===== src/rtl/div_pkg.sv =====
// div_pkg: shared definitions for the division controller.
//   state_t      - controller FSM states
//   FINAL_W_DEF  - default divider terminal-value width
//   CNT_W_DEF    - default output-pulse counter width
package div_pkg;

   localparam int unsigned FINAL_W_DEF = 10;
   localparam int unsigned CNT_W_DEF   = 8;

   typedef enum logic [1:0] {
      IDLE = 2'd0,
      LOAD = 2'd1,
      RUN  = 2'd2,
      DONE = 2'd3
   } state_t;

endpackage


===== src/rtl/division_ctrl_if.sv =====
// division_ctrl_if: job-request and divider-side signals of the division controller.
//   Job side     : req, final_in, cycles_in, abort (to ctrl); ack, err, busy, done, aborted,
//                  pulse_cnt (from ctrl)
//   Divider side : div_out (to ctrl); div_start, div_final (from ctrl)
//   master modport drives the requests and the divider output; slave is the controller.
interface division_ctrl_if
   import div_pkg::*;
#(
   parameter int unsigned FINAL_W = FINAL_W_DEF,
   parameter int unsigned CNT_W   = CNT_W_DEF
);

   logic               req;
   logic [FINAL_W-1:0] final_in;
   logic [CNT_W-1:0]   cycles_in;
   logic               abort;
   logic               div_out;
   logic               div_start;
   logic [FINAL_W-1:0] div_final;
   logic               ack;
   logic               err;
   logic               busy;
   logic               done;
   logic               aborted;
   logic [CNT_W-1:0]   pulse_cnt;

   modport master (
      output req, final_in, cycles_in, abort, div_out,
      input  div_start, div_final, ack, err, busy, done, aborted, pulse_cnt
   );

   modport slave (
      input  req, final_in, cycles_in, abort, div_out,
      output div_start, div_final, ack, err, busy, done, aborted, pulse_cnt
   );

endinterface


===== src/rtl/edge_rise.sv =====
// edge_rise: rising-edge detector with a one-cycle registered history.
//   clk   - clock
//   reset - synchronous active-high reset (clears the history)
//   d     - sampled input
//   rise  - d & ~d_q, high in the cycle d is first seen high
module edge_rise (
   input  logic clk,
   input  logic reset,
   input  logic d,
   output logic rise
);

   logic d_q;

   always_ff @(posedge clk) begin
      if (reset) begin
         d_q <= 1'b0;
      end else begin
         d_q <= d;
      end
   end

   assign rise = d & ~d_q;

endmodule


===== src/rtl/division_ctrl.sv =====
// division_ctrl: accepts a job (terminal value + pulse count), starts the clock divider,
// counts divided-clock rising edges and reports completion, rejection or abort.
//   clk   - clock
//   reset - synchronous active-high reset
//   bus   - division_ctrl_if slave: job request/response and divider control
// All outputs are registered.
module division_ctrl
   import div_pkg::*;
#(
   parameter int unsigned FINAL_W = FINAL_W_DEF,
   parameter int unsigned CNT_W   = CNT_W_DEF
) (
   input  logic           clk,
   input  logic           reset,
   division_ctrl_if.slave bus
);

   state_t             state_q, state_d;
   logic [FINAL_W-1:0] final_q, final_d;
   logic [CNT_W-1:0]   cycles_q, cycles_d;
   logic [CNT_W-1:0]   cnt_q, cnt_d;
   logic               start_q, start_d;
   logic               ack_q, ack_d;
   logic               err_q, err_d;
   logic               busy_q, busy_d;
   logic               done_q, done_d;
   logic               aborted_q, aborted_d;
   logic               rise;
   logic               job_ok;
   logic               terminal;

   edge_rise u_edge_rise (
      .clk   (clk),
      .reset (reset),
      .d     (bus.div_out),
      .rise  (rise)
   );

   always_comb begin
      state_d   = state_q;
      final_d   = final_q;
      cycles_d  = cycles_q;
      cnt_d     = cnt_q;
      ack_d     = 1'b0;
      err_d     = 1'b0;
      done_d    = 1'b0;
      aborted_d = 1'b0;
      job_ok    = (bus.final_in != '0) && (bus.cycles_in != '0);
      // Stopping at cycles-1 means the counter tops out at cycles and can never wrap.
      terminal  = rise && (cnt_q == (cycles_q - CNT_W'(1)));

      case (state_q)
         IDLE: begin
            if (bus.req) begin
               if (job_ok) begin
                  final_d  = bus.final_in;
                  cycles_d = bus.cycles_in;
                  cnt_d    = '0;
                  ack_d    = 1'b1;
                  state_d  = LOAD;
               end else begin
                  err_d = 1'b1;
               end
            end
         end
         LOAD: begin
            state_d = RUN;
         end
         RUN: begin
            if (rise) begin
               cnt_d = cnt_q + CNT_W'(1);
            end
            // abort wins over a coincident terminal edge
            if (bus.abort) begin
               aborted_d = 1'b1;
               state_d   = IDLE;
            end else if (terminal) begin
               done_d  = 1'b1;
               state_d = DONE;
            end
         end
         DONE: begin
            state_d = IDLE;
         end
         default: begin
            state_d = IDLE;
         end
      endcase

      // Start lags RUN entry by one cycle but drops in the same cycle RUN is left.
      start_d = (state_q == RUN) && (state_d == RUN);
      busy_d  = (state_d != IDLE);
   end

   always_ff @(posedge clk) begin
      if (reset) begin
         state_q   <= IDLE;
         final_q   <= '0;
         cycles_q  <= '0;
         cnt_q     <= '0;
         start_q   <= 1'b0;
         ack_q     <= 1'b0;
         err_q     <= 1'b0;
         busy_q    <= 1'b0;
         done_q    <= 1'b0;
         aborted_q <= 1'b0;
      end else begin
         state_q   <= state_d;
         final_q   <= final_d;
         cycles_q  <= cycles_d;
         cnt_q     <= cnt_d;
         start_q   <= start_d;
         ack_q     <= ack_d;
         err_q     <= err_d;
         busy_q    <= busy_d;
         done_q    <= done_d;
         aborted_q <= aborted_d;
      end
   end

   assign bus.div_start = start_q;
   assign bus.div_final = final_q;
   assign bus.ack       = ack_q;
   assign bus.err       = err_q;
   assign bus.busy      = busy_q;
   assign bus.done      = done_q;
   assign bus.aborted   = aborted_q;
   assign bus.pulse_cnt = cnt_q;

endmodule


===== src/flat_wrapper.sv =====
// flat-port wrapper written by rule: the top's interface ports become plain ports
module division_ctrl_flat import div_pkg::*;
#(
   parameter int unsigned FINAL_W = FINAL_W_DEF,
   parameter int unsigned CNT_W   = CNT_W_DEF
)
  (clk, reset, bus_req, bus_final_in, bus_cycles_in, bus_abort, bus_div_out, bus_div_start, bus_div_final, bus_ack, bus_err, bus_busy, bus_done, bus_aborted, bus_pulse_cnt);
  division_ctrl_if #(.FINAL_W(FINAL_W), .CNT_W(CNT_W)) bus_i ();
  input  logic clk;
  input  logic reset;
  input wire logic [$bits(bus_i.req)-1:0] bus_req;
  input wire logic [$bits(bus_i.final_in)-1:0] bus_final_in;
  input wire logic [$bits(bus_i.cycles_in)-1:0] bus_cycles_in;
  input wire logic [$bits(bus_i.abort)-1:0] bus_abort;
  input wire logic [$bits(bus_i.div_out)-1:0] bus_div_out;
  output wire logic [$bits(bus_i.div_start)-1:0] bus_div_start;
  output wire logic [$bits(bus_i.div_final)-1:0] bus_div_final;
  output wire logic [$bits(bus_i.ack)-1:0] bus_ack;
  output wire logic [$bits(bus_i.err)-1:0] bus_err;
  output wire logic [$bits(bus_i.busy)-1:0] bus_busy;
  output wire logic [$bits(bus_i.done)-1:0] bus_done;
  output wire logic [$bits(bus_i.aborted)-1:0] bus_aborted;
  output wire logic [$bits(bus_i.pulse_cnt)-1:0] bus_pulse_cnt;
  assign bus_i.req = bus_req;
  assign bus_i.final_in = bus_final_in;
  assign bus_i.cycles_in = bus_cycles_in;
  assign bus_i.abort = bus_abort;
  assign bus_i.div_out = bus_div_out;
  assign bus_div_start = bus_i.div_start;
  assign bus_div_final = bus_i.div_final;
  assign bus_ack = bus_i.ack;
  assign bus_err = bus_i.err;
  assign bus_busy = bus_i.busy;
  assign bus_done = bus_i.done;
  assign bus_aborted = bus_i.aborted;
  assign bus_pulse_cnt = bus_i.pulse_cnt;
  division_ctrl #(.FINAL_W(FINAL_W), .CNT_W(CNT_W)) u_core (.clk(clk), .reset(reset), .bus(bus_i));
endmodule

===== config.mk =====
export PLATFORM = asap7
export DESIGN_NAME = division_ctrl_flat
export DESIGN_NICKNAME = d
export VERILOG_FILES = /design/src/rtl/div_pkg.sv /design/src/rtl/division_ctrl_if.sv /design/src/rtl/edge_rise.sv /design/src/rtl/division_ctrl.sv /design/src/flat_wrapper.sv
export SDC_FILE = /design/constraint.sdc
export NUM_CORES = 1
export LEC_CHECK = 0
export BUFFER_PORTS_ARGS = -buffer_cell BUFx2_ASAP7_75t_R
export CELL_PAD_IN_SITES_DETAIL_PLACEMENT = 1
export CELL_PAD_IN_SITES_GLOBAL_PLACEMENT = 1
export CORE_ASPECT_RATIO = 1.4
export CORE_MARGIN = 1.5
export CORE_UTILIZATION = 38
export CORNER = BC
export DETAILED_ROUTE_END_ITERATION = 8
export GPL_TIMING_DRIVEN = 0
export PLACE_DENSITY = 0.87
export SLEW_MARGIN = 20
export SYNTH_ARGS = -nofsm -noshare
export SYNTH_HDL_FRONTEND = slang
export SYNTH_SLANG_ARGS = --single-unit

===== constraint.sdc =====
# times in ps, capacitances in fF
create_clock -name clk -period 205 [get_ports clk]
set_clock_uncertainty 5 [all_clocks]
set_input_delay 0 -clock clk [delete_from_list [all_inputs] [get_ports clk]]
set_output_delay 0 -clock clk [all_outputs]
set_load 0.5 [all_outputs]

# Yosys cells after proc, flatten, opt, wreduce, memory -nomap -nowiden

Index checks and enable logic that the tools add are counted.

Flip-flop bits (word level): 35
Input bits: 23
Output and inout bits: 24
Logic and storage cells: 52

$add $sub $neg: 2
Equality and inequality tests: 8
Multiplexer cells: 13
Bitwise logic cells: 5
Reduce and logical (&&, ||, !) cells: 13

Operators by type and width:

| operator                                                               | count |
|---|---|
| 8-bit two-way mux                                                      | 3 |
| 8-bit case mux with 2 select lines                                     | 1 |
| 10-bit nonzero test                                                    | 1 |
| 8-bit by 1-bit adder with 8-bit output (second input constant)         | 1 |
| 8-bit equality test                                                    | 1 |
| 2-bit two-way mux                                                      | 4 |
| 2-bit case mux with 4 select lines                                     | 1 |
| 8-bit nonzero test                                                     | 1 |
| 8-bit by 1-bit subtractor with 8-bit output (second input constant)    | 1 |
| 2-bit equality test (second input constant)                            | 3 |
| 3-bit OR reduction                                                     | 2 |
| 1-bit two-way mux                                                      | 4 |
| 2-bit by 1-bit != test with 1-bit output (second input constant)       | 2 |
| 1-bit inverter                                                         | 4 |
| 4-bit AND reduction                                                    | 1 |
| 2-bit nonzero test                                                     | 2 |
| 1-bit logical AND                                                      | 3 |
| 3-bit AND reduction                                                    | 1 |
| 2-bit by 1-bit equality test with 1-bit output (second input constant) | 1 |
| 2-bit zero test                                                        | 1 |
| 2-bit != test (second input constant)                                  | 1 |
| 2-bit OR reduction                                                     | 1 |
| 1-bit bitwise AND                                                      | 1 |

# Depth between registers and ports, before layout

Gate-level depths: netlist (run 1).

Word-level depth: 8
Mapped depth: 6
Gate-level depth less buffers: 5

# Modules after synthesis

A second synthesis (run 1) with hierarchy kept.

Cell total of the unflattened synthesis: 192
Area total of the unflattened synthesis: 25.384 µm²

By module, submodules not included:

| module        | instances | cells an instance | area an instance (µm²) | seq. area each (µm²) |
|---|---|---|---|---|
| division_ctrl | 1         | 188               | 24.742                 | 9.914 |
| edge_rise     | 1         | 4                 | 0.642                  | 0.292 |

# Worst setup path before layout (run 1)

Ideal clock, no wire load.

Path kind: flip-flop to flip-flop
From: register u_core.cnt_q[1] (netlist: u_core.bus.pulse_cnt[1])
To: register u_core.cnt_q[6] (netlist: u_core.bus.pulse_cnt[6])
Setup time: 15.0 ps
Data arrival time: 176.0 ps
Data required time: 185.0 ps
Setup slack: 9.0 ps
Cell stages (with the launch flop): 6
Buffers on the path: 0
Period minus slack after synthesis: 196.0 ps
Cells stage by stage: DFFHQNx1 -> OR2x2 -> OR4x1 -> OR5x1 -> XNOR2x2 -> AND2x2

Longest elaborated chain between the ends: 3

Ends and longest elaborated chain:

| element                                | line                 | RTL |
|---|---|---|
| from (decl)                            | division_ctrl.sv:21  | `logic [CNT_W-1:0] cnt_q, cnt_d;` |
| from (signal assigned)                 | division_ctrl.sv:111 | `cnt_q <= cnt_d;` |
| 8-bit by 1-bit adder with 8-bit output | division_ctrl.sv:71  | `cnt_d = cnt_q + CNT_W'(1);` |
| 8-bit two-way mux                      | division_ctrl.sv:70  | `if (rise) begin` |
| 8-bit case mux with 2 select lines     | division_ctrl.sv:52  | `case (state_q)` |

No other way between the ends. The select of a mux whose other input is x is not followed.
A chain may end at the register's enable or synchronous reset.

# Final worst setup path (run 1)

From: register u_core.cnt_q[0] (netlist: u_core.bus.pulse_cnt[0])
To: register u_core.cnt_q[6] (netlist: u_core.bus.pulse_cnt[6])

Same word-level chain as after synthesis.

==> out/qor.log, run 1 <==
[sta] highest attainable clock frequency 5.02 GHz
[pwr] worst vdd rail ir drop 4.10 mV
[logic_synthesis] Post-synth ARST share 0%
[floorplan] floorplan die width 9.96 um
[setup_path] type of the worst setup path flip-flop to flip-flop
[floorplan] die height 12.7 um
[routing] violation count after the first detailed-route iteration 50
[clock_network] post-CTS setup repair buffer count 0
[setup_path] CP bufs+invs 0
[floorplan] Core ar. 65.3 um^2
[setup_path] largest driver fanout on the critical path 4
[setup_path] Crit path required time 231 ps
[setup_path] Arrival @ worst endpoint 225 ps
[outcome] outcome finished clean
[pwr] leakage power 0.0223 uW
[routing] First-pass DRT Iterations 3
[logic_synthesis] leading post-synthesis cells by cell area DFFHQNx1, OA211x2, XNOR2x2
[setup_path] cell family contributing the most delay on the critical path simple AND/OR/NAND/NOR gates
[logic_synthesis] area share of the largest cell type after synthesis 39.6%
[setup_path] FF-to-FF path depth 5
[finish] share of layout cells above drive strength 1 59.2%
[logic_synthesis] most numerous cell in the Yosys netlist DFFHQNx1
[setup_path] Worst Setup SP u_core.bus.pulse_cnt[0]$_SDFFE_PP0P_
[logic_synthesis] cell type with the highest aggregate area in the netlist DFFHQNx1
[global_routing] wire length of the first global-routing pass 1.02 mm
[worst_hold_path] worst hold path stage count 5
[routing] final routed wirelength across all metal layers 646 um
[finish] final antenna diode count 0
[global_routing] maximum number of pins on one net before global-route repair 12
[floorplan] effective utilization at floorplan 39.4%
[clock_network] number of clock sinks 35
[routing] final antenna-violating net count 0
[finish] net count reported at finish 314
[setup_path] end of the worst register-to-register path u_core.bus.pulse_cnt[6]$_SDFFE_PP0P_
[clock_network] clock slew at the register clock pins of the worst setup and hold paths 26 ps
[logic_synthesis] most used flip-flop cell after synthesis DFFHQNx1
[pwr] Design Power 608 uW
[sta] slew of the pin with the lowest slew margin 43.4 ps
[placement] number of I/O port buffers 46
[worst_hold_path] Hold WC Path Type input pin to flip-flop
[sta] Slew headroom 86.4%
[sta] unrepaired setup endpoints after global routing false
[sta] # setup viols final 0
[setup_path] Critical Path Source Type flip-flop
[routing] M4 wire len 43 um
[sta] final period demand of the worst path 199 ps
[pwr] pwr dens 17,400 nW/um^2
[floorplan] Die Footprint 127 um^2
[sta] final hold vios 0
[clock_network] TritonCTS clock tree done
[routing] detail-routed via count per cell 5.70
[routing] Routed wire per std cell 1.78 um
[clock_network] source-to-sink clock delay at the later pin of the worst-skew pair 39 ps
[routing] drt drc 0
[routing] vias after detailed routing 2,065
[global_routing] gr usage total 6.31%
[clock_network] Num CTS Buffers 5
[logic_synthesis] synthesized cell area 25.8 um^2
[logic_synthesis] number of distinct library cell variants in the gate-level netlist after synthesis 28
[logic_synthesis] number of instances in the synthesized netlist 195
[finish] area growth from synthesis to layout 35.5%
[sta] count of pins over their slew limit 0
[setup_path] critical path endpoint category flip-flop
[clock_network] CTS Buffer Depth 2
[logic_synthesis] number of nets produced by synthesis 218
[setup_path] startpoint of the lowest-slack register-to-register path u_core.bus.pulse_cnt[0]$_SDFFE_PP0P_
[routing] WL M2 210 um
[floorplan] boundary pin count 47
[sta] period utilisation layout 97.1%
[sta] Setup TNS Final 0 ps
[setup_path] instance count on the critical path 5
[placement] RePlAce Congestion 0.527
[floorplan] Std-Cell Rows 35
[setup_path] register-to-register path setup slack 6 ps
[clock_network] clock tree root buffer cell BUFx2
[clock_network] Clock H-tree levels 2
[setup_path] maximum cell stage delay along the critical path 49 ps
[logic_synthesis] average cell area after synthesis 0.132 um^2
[setup_path] CP max stage cell DFFHQNx1
[run] number of maximum-capacitance violations 0
[routing] M3 WL 359 um
[global_routing] vias in the first global route 2,171
[global_routing] total congestion overflow 0
[logic_synthesis] top post-synthesis cells by count DFFHQNx1, INVx1, OA211x2
[setup_path] cells along the critical path OR2x2, OR4x1, OR5x1, XNOR2x2, AND2x2
[logic_synthesis] flip-flop and latch count after synthesis 35
[setup_path] CP Capture Point u_core.bus.pulse_cnt[6]$_SDFFE_PP0P_
[placement] detailed placer's ending HPWL 452 um
[logic_synthesis] portion of the post-synthesis area used by sequential elements 39.6%
[logic_synthesis] synth warn 1
## area by class of cell
class / instances / area (um^2)
repair buffers: 89 / 6.49
clock buffers: 6 / 0.437
well taps: 70 / 2.04
flip-flops and latches: 35 / 10.2
clock inverters: 2 / 0.146
fillers: 486 / 30.4
multi-input cells: 121 / 13.4
inverters: 32 / 1.40
plain buffers: 7 / 0.831
## routing by layer
layer  global-route usage [%]  vias to the layer above  share of wire, %
M1                          -                      848                 -
M3                       15.3                       97                56
M6                          0                        0                 0
M4                       2.08                       32               6.7
M2                       10.2                     1088                33
M7                          0                        -                 0
M5                       2.60                        0               5.1
## what timing repair did
| action | in CTS | in global routing |
|---|---|---|
| gates resized for setup | 0 | 2 |
| setup endpoints to repair | 0 | 2 |
| hold buffers | 43 | 0 |
| hold endpoints to repair | 24 | 0 |
## cells in the final DEF (no fill, tap or decap)
cell type,instances
OR3x1,7
DFFHQNx1,35
AND5x1,4
AND3x1,7
INVx1,32
AND2x2,7
BUFx3,1
OA211x2,19
AOI21x1,3
OR4x1,6
OR5x1,2
OAI21x1,2
BUFx12f,1
BUFx6f,1
OA21x2,2
BUFx4f,1
XNOR2x2,10
NAND3x2,1
BUFx2,98
OR2x2,18
XOR2x2,6
AND2x4,1
NOR2x1,2
NAND3x1,1
AND3x2,4
AND4x1,6
INVx3,2
NAND2x1,11
AOI211x1,1
OR5x2,1
## metrics by stage
stage / std cells / util [%] / worst slack, ps / hold slack (ps) / cell area (um^2)
2_1_floorplan: 195 / - / 8.99 / -10.3 / 25.8
3_3_place_gp: 311 / 47.7 / 2.70 / 6.59 / 31.2
3_5_place_dp: 311 / 47.7 / 1.90 / 6.68 / 31.2
4_1_cts: 362 / 53.4 / 6.08 / 3.12 / 34.9
5_1_grt: 362 / 53.4 / 1.43 / 2.54 / 34.9
6_report: 362 / 53.4 / 5.92 / 3.51 / 34.9
## where the power goes
part           switching (uW)  total [uW]  leakage, uW  internal, uW
clock                    91.8         136     0.000359          44.5
combinational            74.1         177       0.0163           103
sequential               14.0         295      0.00568           281
total                     180         608       0.0223           428
## worst min path at each step
stage               startpoint                              endpoint  slack, ps
3_5_place_dp             reset            u_core.bus.busy$_SDFF_PP0_          7
6_report             bus_abort         u_core.bus.aborted$_SDFF_PP0_          4
4_1_cts        bus_final_in[1]  u_core.bus.div_final[1]$_SDFFE_PP0P_          3
5_1_grt        bus_final_in[0]  u_core.bus.div_final[0]$_SDFFE_PP0P_          3
2_1_floorplan            reset            u_core.bus.busy$_SDFF_PP0_        -10
3_3_place_gp             reset            u_core.bus.busy$_SDFF_PP0_          7
## registers in the layout (all words and copies together) (netlist names)
register,flops
u_core.bus.div_final,10
u_core.bus.pulse_cnt,8
u_core.cycles_q,8
u_core.state_q,2
u_core.bus.aborted,1
u_core.bus.ack,1
u_core.bus.busy,1
u_core.bus.div_start,1
u_core.bus.done,1
u_core.bus.err,1
u_core.u_edge_rise.d_q,1
## logic make-up (layout without fill, tap and decap cells)
group | count (synthesis) | after routing | synth area share (%)
simple gates | 78 | 78 | 29.5
buf+inv | 39 | 136 | 8.60
flops | 35 | 35 | 39.6
compound gates | 27 | 27 | 12.3
xor+xnor | 16 | 16 | 9.96
## tightest hold or removal path: stages
cell and delay [ps]:
BUFx2 11, BUFx2 13, BUFx2 14, AND4x1 11
BUFx2 12
Power figures use the tool's default switching activity.
==> run 2: changes to the inputs <==
--- a/config.mk
+++ b/config.mk
@@ -5,17 +5,19 @@
 export SDC_FILE = /design/constraint.sdc
 export NUM_CORES = 1
 export LEC_CHECK = 0
+export ABC_AREA = 1
 export BUFFER_PORTS_ARGS = -buffer_cell BUFx2_ASAP7_75t_R
 export CELL_PAD_IN_SITES_DETAIL_PLACEMENT = 1
 export CELL_PAD_IN_SITES_GLOBAL_PLACEMENT = 1
 export CORE_ASPECT_RATIO = 1.4
 export CORE_MARGIN = 1.5
-export CORE_UTILIZATION = 38
+export CORE_UTILIZATION = 39
 export CORNER = BC
 export DETAILED_ROUTE_END_ITERATION = 8
 export GPL_TIMING_DRIVEN = 0
-export PLACE_DENSITY = 0.87
+export PLACE_DENSITY = 0.88
 export SLEW_MARGIN = 20
 export SYNTH_ARGS = -nofsm -noshare
 export SYNTH_HDL_FRONTEND = slang
 export SYNTH_SLANG_ARGS = --single-unit
+export TNS_END_PERCENT = 1
==> run 2 against run 1 <==
Against the previous run:
- the run now ends with negative setup slack unresolved
- count of clock-buffer cells in the layout is 2 higher
- maximum frequency decreased by 6.9%
- area after synthesis is 15% higher
- hold slack better by 1.1 ps
- critical path depth rose by 4
- final area grew 26%
- die area up 8.4%
- flip-flop and latch count did not move
- synthesized cell count up 23%
- global-route usage grew 1.8 points
- sequential share of layout area is 5.9 points lower
- combinational power rose by 29%
==> out/qor.log, run 2 <==
[setup_path] largest driver fanout on the critical path 6
[logic_synthesis] number of distinct library cell variants in the gate-level netlist after synthesis 26
[finish] area growth from synthesis to layout 48.8%
[logic_synthesis] cell type with the highest aggregate area in the netlist DFFHQNx1
[floorplan] die height 13.3 um
[setup_path] Crit path required time 230 ps
[logic_synthesis] adder-cell area share of the yosys netlist 0%
[logic_synthesis] combinational family with the most area after synthesis simple AND/OR/NAND/NOR gates
[logic_synthesis] leading post-synthesis cells by cell area DFFHQNx1, NAND2x1, NOR2x1
[setup_path] critical path endpoint category flip-flop
[worst_hold_path] Hold WC Path Type input pin to flip-flop
[routing] First-pass DRT Iterations 2
[placement] detailed placer's ending HPWL 499 um
[setup_path] cells along the critical path NAND2x2, NOR2x2, BUFx3, NAND3x2, XOR2x2, NOR2x1, NAND2x1, OAI21x1, NOR2x1
[floorplan] Core ar. 72.8 um^2
[finish] fillcell total 585
[outcome] failing checks negative setup slack
[global_routing] vias in the first global route 2,658
[routing] final routed wirelength across all metal layers 1.04 mm
[sta] highest attainable clock frequency 4.68 GHz
[pwr] worst vdd rail ir drop 4.13 mV
[clock_network] clock slew at the register clock pins of the worst setup and hold paths 27 ps
[logic_synthesis] most numerous cell in the Yosys netlist INVx1
[logic_synthesis] flip-flop and latch count after synthesis 35
[logic_synthesis] synth warn 1
[routing] Routed wire per std cell 2.23 um
[sta] Worst Setup Slack, final -8.86 ps
[routing] drt drc 0
[routing] violation count after the first detailed-route iteration 13
[logic_synthesis] number of nets produced by synthesis 263
[sta] count of pins over their slew limit 0
[clock_network] Num CTS Buffers 5
[sta] Slew headroom 79.7%
[setup_path] type of the worst setup path flip-flop to flip-flop
[setup_path] maximum cell stage delay along the critical path 56 ps
[setup_path] CP dominant cell by count NOR2x1
[setup_path] Critical Path Source Type flip-flop
[setup_path] CP max stage cell DFFHQNx2
[sta] unrepaired setup endpoints after global routing true
[clock_network] Clock H-tree levels 2
[logic_synthesis] portion of the post-synthesis area used by sequential elements 34.6%
[sta] period utilisation layout 104%
[finish] net count reported at finish 412
[clock_network] number of clock sinks 35
[logic_synthesis] Post-synth ARST share 0%
[routing] detail-routed via count per cell 5.76
[setup_path] Arrival @ worst endpoint 239 ps
[outcome] outcome finished, violations left
[logic_synthesis] top post-synthesis cells by count INVx1, DFFHQNx1, NAND2x1
[pwr] leakage power 0.0267 uW
[clock_network] CTS Buffer Depth 2
[clock_network] source-to-sink clock delay at the later pin of the worst-skew pair 40 ps
[global_routing] wire length of the first global-routing pass 1.39 mm
[placement] number of cells after detailed placement 359
[pwr] pwr dens 16,900 nW/um^2
[logic_synthesis] xor-xnor portion of the synthesized cell area 8.70%
[floorplan] floorplan die width 10.4 um
[sta] slew of the pin with the lowest slew margin 65.0 ps
[placement] pre-CTS WS -18.5 ps
[logic_synthesis] area fraction in compound gates after synthesis 18.4%
[sta] final period demand of the worst path 214 ps
[finish] share of layout cells above drive strength 1 51.3%
[placement] RePlAce Congestion 0.515
[logic_synthesis] area share of and/or/nand/nor cells after synthesis 27.2%
[logic_synthesis] number of instances in the synthesized netlist 240
[floorplan] Die Footprint 138 um^2
[logic_synthesis] synthesized cell area 29.5 um^2
[finish] max FFs per register 10
[logic_synthesis] area share of the largest cell type after synthesis 34.6%
[global_routing] gr usage total 8.07%
[floorplan] boundary pin count 47
[run] number of maximum-capacitance violations 0
[finish] non-filler cells, final 464
[finish] final antenna diode count 0
[routing] vias after detailed routing 2,672
[global_routing] maximum number of pins on one net before global-route repair 12
[global_routing] total congestion overflow 0
[sta] final hold vios 0
[logic_synthesis] most used flip-flop cell after synthesis DFFHQNx1
[finish] leading cell type in the layout, fill and taps excluded BUFx2
[sta] # setup viols final 6
[logic_synthesis] average cell area after synthesis 0.123 um^2
[placement] number of I/O port buffers 45
[clock_network] clock tree root buffer cell BUFx2
[finish] most frequent cells in the layout BUFx2, INVx1, DFFHQNx1, NOR2x1, NAND2x1
[clock_network] TritonCTS clock tree done
[floorplan] Std-Cell Rows 37
[routing] final antenna-violating net count 0
[floorplan] effective utilization at floorplan 40.5%
run 2: timing repair:
item	CTS	global route
pin swaps	3	10
setup buffers	1	16
hold buffers	80	0
hold endpoints to repair	34	0
resized for setup	5	8
setup endpoints to repair	22	21
run 2: final cells by class:
cell class                 count  area, um^2  share of cell area [%]
clock buffer                   8        1.06                    2.42
multi-input combinational    141        16.5                    37.5
timing repair buffer         142        10.6                    24.1
buffer                         5       0.627                    1.43
sequential                    35        10.3                    23.4
tap                           74        2.16                    4.92
inverter                      59        2.73                    6.21
run 2: worst max-delay path: cells and delay by family (launching register included):
kind / cells / cell delay, ps
compound gates: 1 / 9
xor+xnor: 1 / 29
buf+inv: 1 / 20
simple gates: 6 / 81
flops: 1 / 56
run 2: through the flow:
stage          hold slack [ps]  setup TNS, ps  power (uW)  area, um^2  utilization, %
6_report                  4.59          -27.4         742        43.9            60.3
5_1_grt                   1.74          -66.5         761        43.9            60.3
4_1_cts                  0.181          -14.7         705        42.3            58.0
3_5_place_dp              9.36           -315         452        35.0            48.1
3_3_place_gp              8.91           -248         449        35.0            48.1
2_1_floorplan            -4.99              0         421        29.6               -
run 2: path summary, 6_finish.rpt:
check / startpoint / end / slack (ps) / depth (start not counted)
setup / recovery: u_core.cycles_q[1]$_SDFFE_PP0P_ / u_core.bus.div_start$_SDFF_PP0_ / -9 / 9
hold / removal: bus_final_in[1] / u_core.bus.div_final[1]$_SDFFE_PP0P_ / 5 / 6
setup reg to reg: u_core.cycles_q[1]$_SDFFE_PP0P_ / u_core.bus.div_start$_SDFF_PP0_ / -9 / 9
hold reg to reg: u_core.bus.div_final[5]$_SDFFE_PP0P_ / u_core.bus.div_final[5]$_SDFFE_PP0P_ / 31 / 1
run 2: logic make-up (layout without fill, tap and decap cells):
kind of cell    Yosys count  count (layout)
simple gates             83              83
compound gates           42              42
xor+xnor                 16              16
buf+inv                  64             214
flops                    35              35
run 2: report_power, final:
part | switching, uW | leakage (uW) | total, uW | internal (uW)
clock | 93.4 | 0.000902 | 225 | 132
sequential | 15.5 | 0.00588 | 289 | 273
combinational | 116 | 0.0199 | 228 | 112
run 2: layer usage:
metal,track usage (%),up-vias,wire (um)
M7,0,-,0
M4,2.53,35,66
M2,13.3,1470,339
M1,-,1032,-
M6,0,0,0
M3,19.8,135,595
M5,2.96,0,35
==> run 3: changes to the inputs <==
--- a/config.mk
+++ b/config.mk
@@ -10,12 +10,12 @@
 export CELL_PAD_IN_SITES_DETAIL_PLACEMENT = 1
 export CELL_PAD_IN_SITES_GLOBAL_PLACEMENT = 1
 export CORE_ASPECT_RATIO = 1.4
-export CORE_MARGIN = 1.5
 export CORE_UTILIZATION = 39
 export CORNER = BC
 export DETAILED_ROUTE_END_ITERATION = 8
 export GPL_TIMING_DRIVEN = 0
 export PLACE_DENSITY = 0.88
+export REMOVE_ABC_BUFFERS = 1
 export SLEW_MARGIN = 20
 export SYNTH_ARGS = -nofsm -noshare
 export SYNTH_HDL_FRONTEND = slang
==> run 3 against run 2 <==
Against the previous run:
- the run still ends with negative setup slack unresolved
- core utilization fell by 2.0 points
- register-to-register slack improved by 4 ps
- power fell by 9.8%
- worst setup slack improved by 3.9 ps
- non-clock buffer count fell by 9
- count of clock-buffer cells in the layout fell by 2
- critical path depth rose by 1
- die area fell by 16%
- critical path type unchanged
- critical endpoint is now u_core.state_q[0]$_SDFF_PP0_
- largest power group unchanged
==> out/qor.log, run 3 (synthesis results as in run 2) <==
[finish] most frequent cells in the layout BUFx2, INVx1, DFFHQNx1, NOR2x1, NAND2x1
[placement] detailed placer's ending HPWL 435 um
[routing] detail-routed via count per cell 5.54
[floorplan] die height 12.3 um
[finish] final design instance area without fill 42.5 um^2
[placement] RePlAce Congestion 0.504
[floorplan] boundary pin count 47
[sta] Slew headroom 78.0%
[setup_path] Crit path required time 228 ps
[setup_path] startpoint of the lowest-slack register-to-register path u_core.cycles_q[0]$_SDFFE_PP0P_
[finish] fillcell total 591
[setup_path] FF-to-FF path depth 10
[run] number of maximum-capacitance violations 0
[global_routing] wire length of the first global-routing pass 1.29 mm
[sta] final period demand of the worst path 210 ps
[setup_path] type of the worst setup path flip-flop to flip-flop
[sta] count of pins over their slew limit 0
[floorplan] Core ar. 72.8 um^2
[sta] final hold vios 0
[pwr] pwr dens 15,700 nW/um^2
[placement] number of I/O port buffers 46
[sta] slew of the pin with the lowest slew margin 70.5 ps
[clock_network] Num CTS Buffers 5
[finish] final antenna diode count 0
[routing] drt drc 0
[global_routing] total congestion overflow 0
[setup_path] critical path endpoint category flip-flop
[clock_network] source-to-sink clock delay at the later pin of the worst-skew pair 42 ps
[worst_hold_path] Hold WC Path Type input pin to flip-flop
[pwr] Psw 225 uW
[floorplan] effective utilization at floorplan 40.5%
[setup_path] Critical Path Source Type flip-flop
[routing] violation count after the first detailed-route iteration 6
[finish] share of layout cells above drive strength 1 49.3%
[finish] net count reported at finish 403
[routing] First-pass DRT Iterations 3
[sta] period utilisation layout 102%
[pwr] Clk network pwr share 26.5%
[setup_path] CP max stage cell DFFHQNx2
[setup_path] register-to-register path setup slack -5 ps
[floorplan] Die Footprint 115 um^2
[clock_network] clock slew at the register clock pins of the worst setup and hold paths 32 ps
[sta] highest attainable clock frequency 4.76 GHz
[clock_network] Clock H-tree levels 2
[global_routing] gr usage total 9.17%
[worst_hold_path] worst hold path stage count 5
[pwr] Cell Int Power 444 uW
[setup_path] cells along the critical path NAND2x2, NOR2x2, NAND2x2, INVx2, NOR2x1, XOR2x2, INVx1, NOR2x1, NAND2x1, AOI21x1
[pwr] switching share of power 33.6%
[clock_network] clock tree root buffer cell BUFx2
[sta] Worst Setup Slack, final -4.93 ps
[global_routing] vias in the first global route 2,566
[setup_path] maximum cell stage delay along the critical path 52 ps
[pwr] Reg power frac 43.0%
[floorplan] Std-Cell Rows 37
[routing] vias after detailed routing 2,519
[outcome] failing checks negative setup slack
[finish] leading cell type in the layout, fill and taps excluded BUFx2
[pwr] proportion of power drawn by combinational gates 30.5%
[worst_hold_path] start point of the worst min-delay path bus_div_out
[floorplan] floorplan die width 9.35 um
[sta] tightest hold margin 1.96 ps
[placement] area of placed instances 34.4 um^2
[pwr] worst vdd rail ir drop 3.24 mV
[global_routing] maximum number of pins on one net before global-route repair 20
[setup_path] largest driver fanout on the critical path 6
[sta] unrepaired setup endpoints after global routing true
[clock_network] TritonCTS clock tree done
[clock_network] CTS Buffer Depth 2
[worst_hold_path] Hold Crit Endpoint u_core.u_edge_rise.d_q$_SDFF_PP0_
[clock_network] number of clock sinks 35
[setup_path] end of the worst register-to-register path u_core.state_q[0]$_SDFF_PP0_
[finish] max FFs per register 10
[routing] Routed wire per std cell 1.90 um
[outcome] outcome finished, violations left
[pwr] leakage power 0.0248 uW
[routing] final antenna-violating net count 0
[finish] area growth from synthesis to layout 43.9%
[setup_path] Arrival @ worst endpoint 233 ps
[routing] final routed wirelength across all metal layers 865 um
[placement] pre-CTS WS -17.9 ps
[sta] # setup viols final 2
run 3: layout make-up:
type                    count  area, um^2  share of cell area, %
inverters                  59        2.71                   6.39
multi-input cells         141        16.3                   38.4
clock buffers               6       0.598                   1.41
well taps                  74        2.16                   5.08
clock inverters             2       0.175                  0.412
repair buffers            138        10.2                   24.1
flip-flops and latches     35        10.2                   24.1
run 3: routing by layer:
metal / GRT usage [%] / part of all wire, % / wire length (um) / vias up
M1: - / - / - / 1015
M2: 15.4 / 32 / 279 / 1358
M3: 22.3 / 58 / 500 / 113
M4: 2.64 / 5.7 / 49 / 33
M5: 3.61 / 4.0 / 35 / 0
M6: 0 / 0 / 0 / 0
M7: 0 / 0 / 0 / -
run 3: what timing repair did:
| item | in CTS | in global routing |
|---|---|---|
| hold endpoints to repair | 34 | 0 |
| hold buffers | 83 | 0 |
| gates cloned | 0 | 0 |
| pin swaps | 11 | 4 |
| resized for setup | 4 | 6 |
| setup endpoints to repair | 29 | 29 |
| setup buffers | 2 | 7 |
run 3: per-stage QoR:
| stage | instances | setup TNS [ps] | util [%] | power [uW] |
|---|---|---|---|---|
| after CTS | 448 | -72.9 | 57.0 | 648 |
| after floorplan | 235 | -14.2 | - | 413 |
| after detailed placement | 355 | -304 | 47.3 | 446 |
| after global placement | 355 | -291 | 47.3 | 443 |
| after global routing | 455 | -37.0 | 58.3 | 685 |
| final | 455 | -5.04 | 58.3 | 669 |
run 3: worst max-delay path by stage:
stage	startpoint	end	slack [ps]	cells past startpoint
final	u_core.cycles_q[0]$_SDFFE_PP0P_	u_core.state_q[0]$_SDFF_PP0_	-5	10
after detailed placement	u_core.cycles_q[0]$_SDFFE_PP0P_	u_core.state_q[0]$_SDFF_PP0_	-18	10
after floorplan	u_core.cycles_q[0]$_SDFFE_PP0P_	u_core.state_q[0]$_SDFF_PP0_	-8	10
after global placement	u_core.cycles_q[0]$_SDFFE_PP0P_	u_core.state_q[0]$_SDFF_PP0_	-15	10
after global routing	u_core.cycles_q[0]$_SDFFE_PP0P_	u_core.state_q[0]$_SDFF_PP0_	-10	10
after CTS	u_core.state_q[1]$_SDFF_PP0_	u_core.bus.div_start$_SDFF_PP0_	-10	10
run 3: power groups by stage:
| stage | Clock (uW) | Combinational, uW | Sequential, uW |
|---|---|---|---|
| floorplan | 0 | 117 | 295 |
| global placement | 0 | 147 | 296 |
| detailed placement | 0 | 149 | 297 |
| CTS | 175 | 187 | 286 |
| global route | 186 | 211 | 288 |
| finish | 177 | 204 | 287 |
run 3: critical path, delay by kind of cell, from the launching register on:
family | cells | cell delay, ps
DFF | 1 | 52
buffers and inverters | 2 | 14
and+or+nand+nor | 6 | 83
AOI/OAI and AO/OA | 1 | 11
xor gates and xnor gates | 1 | 27
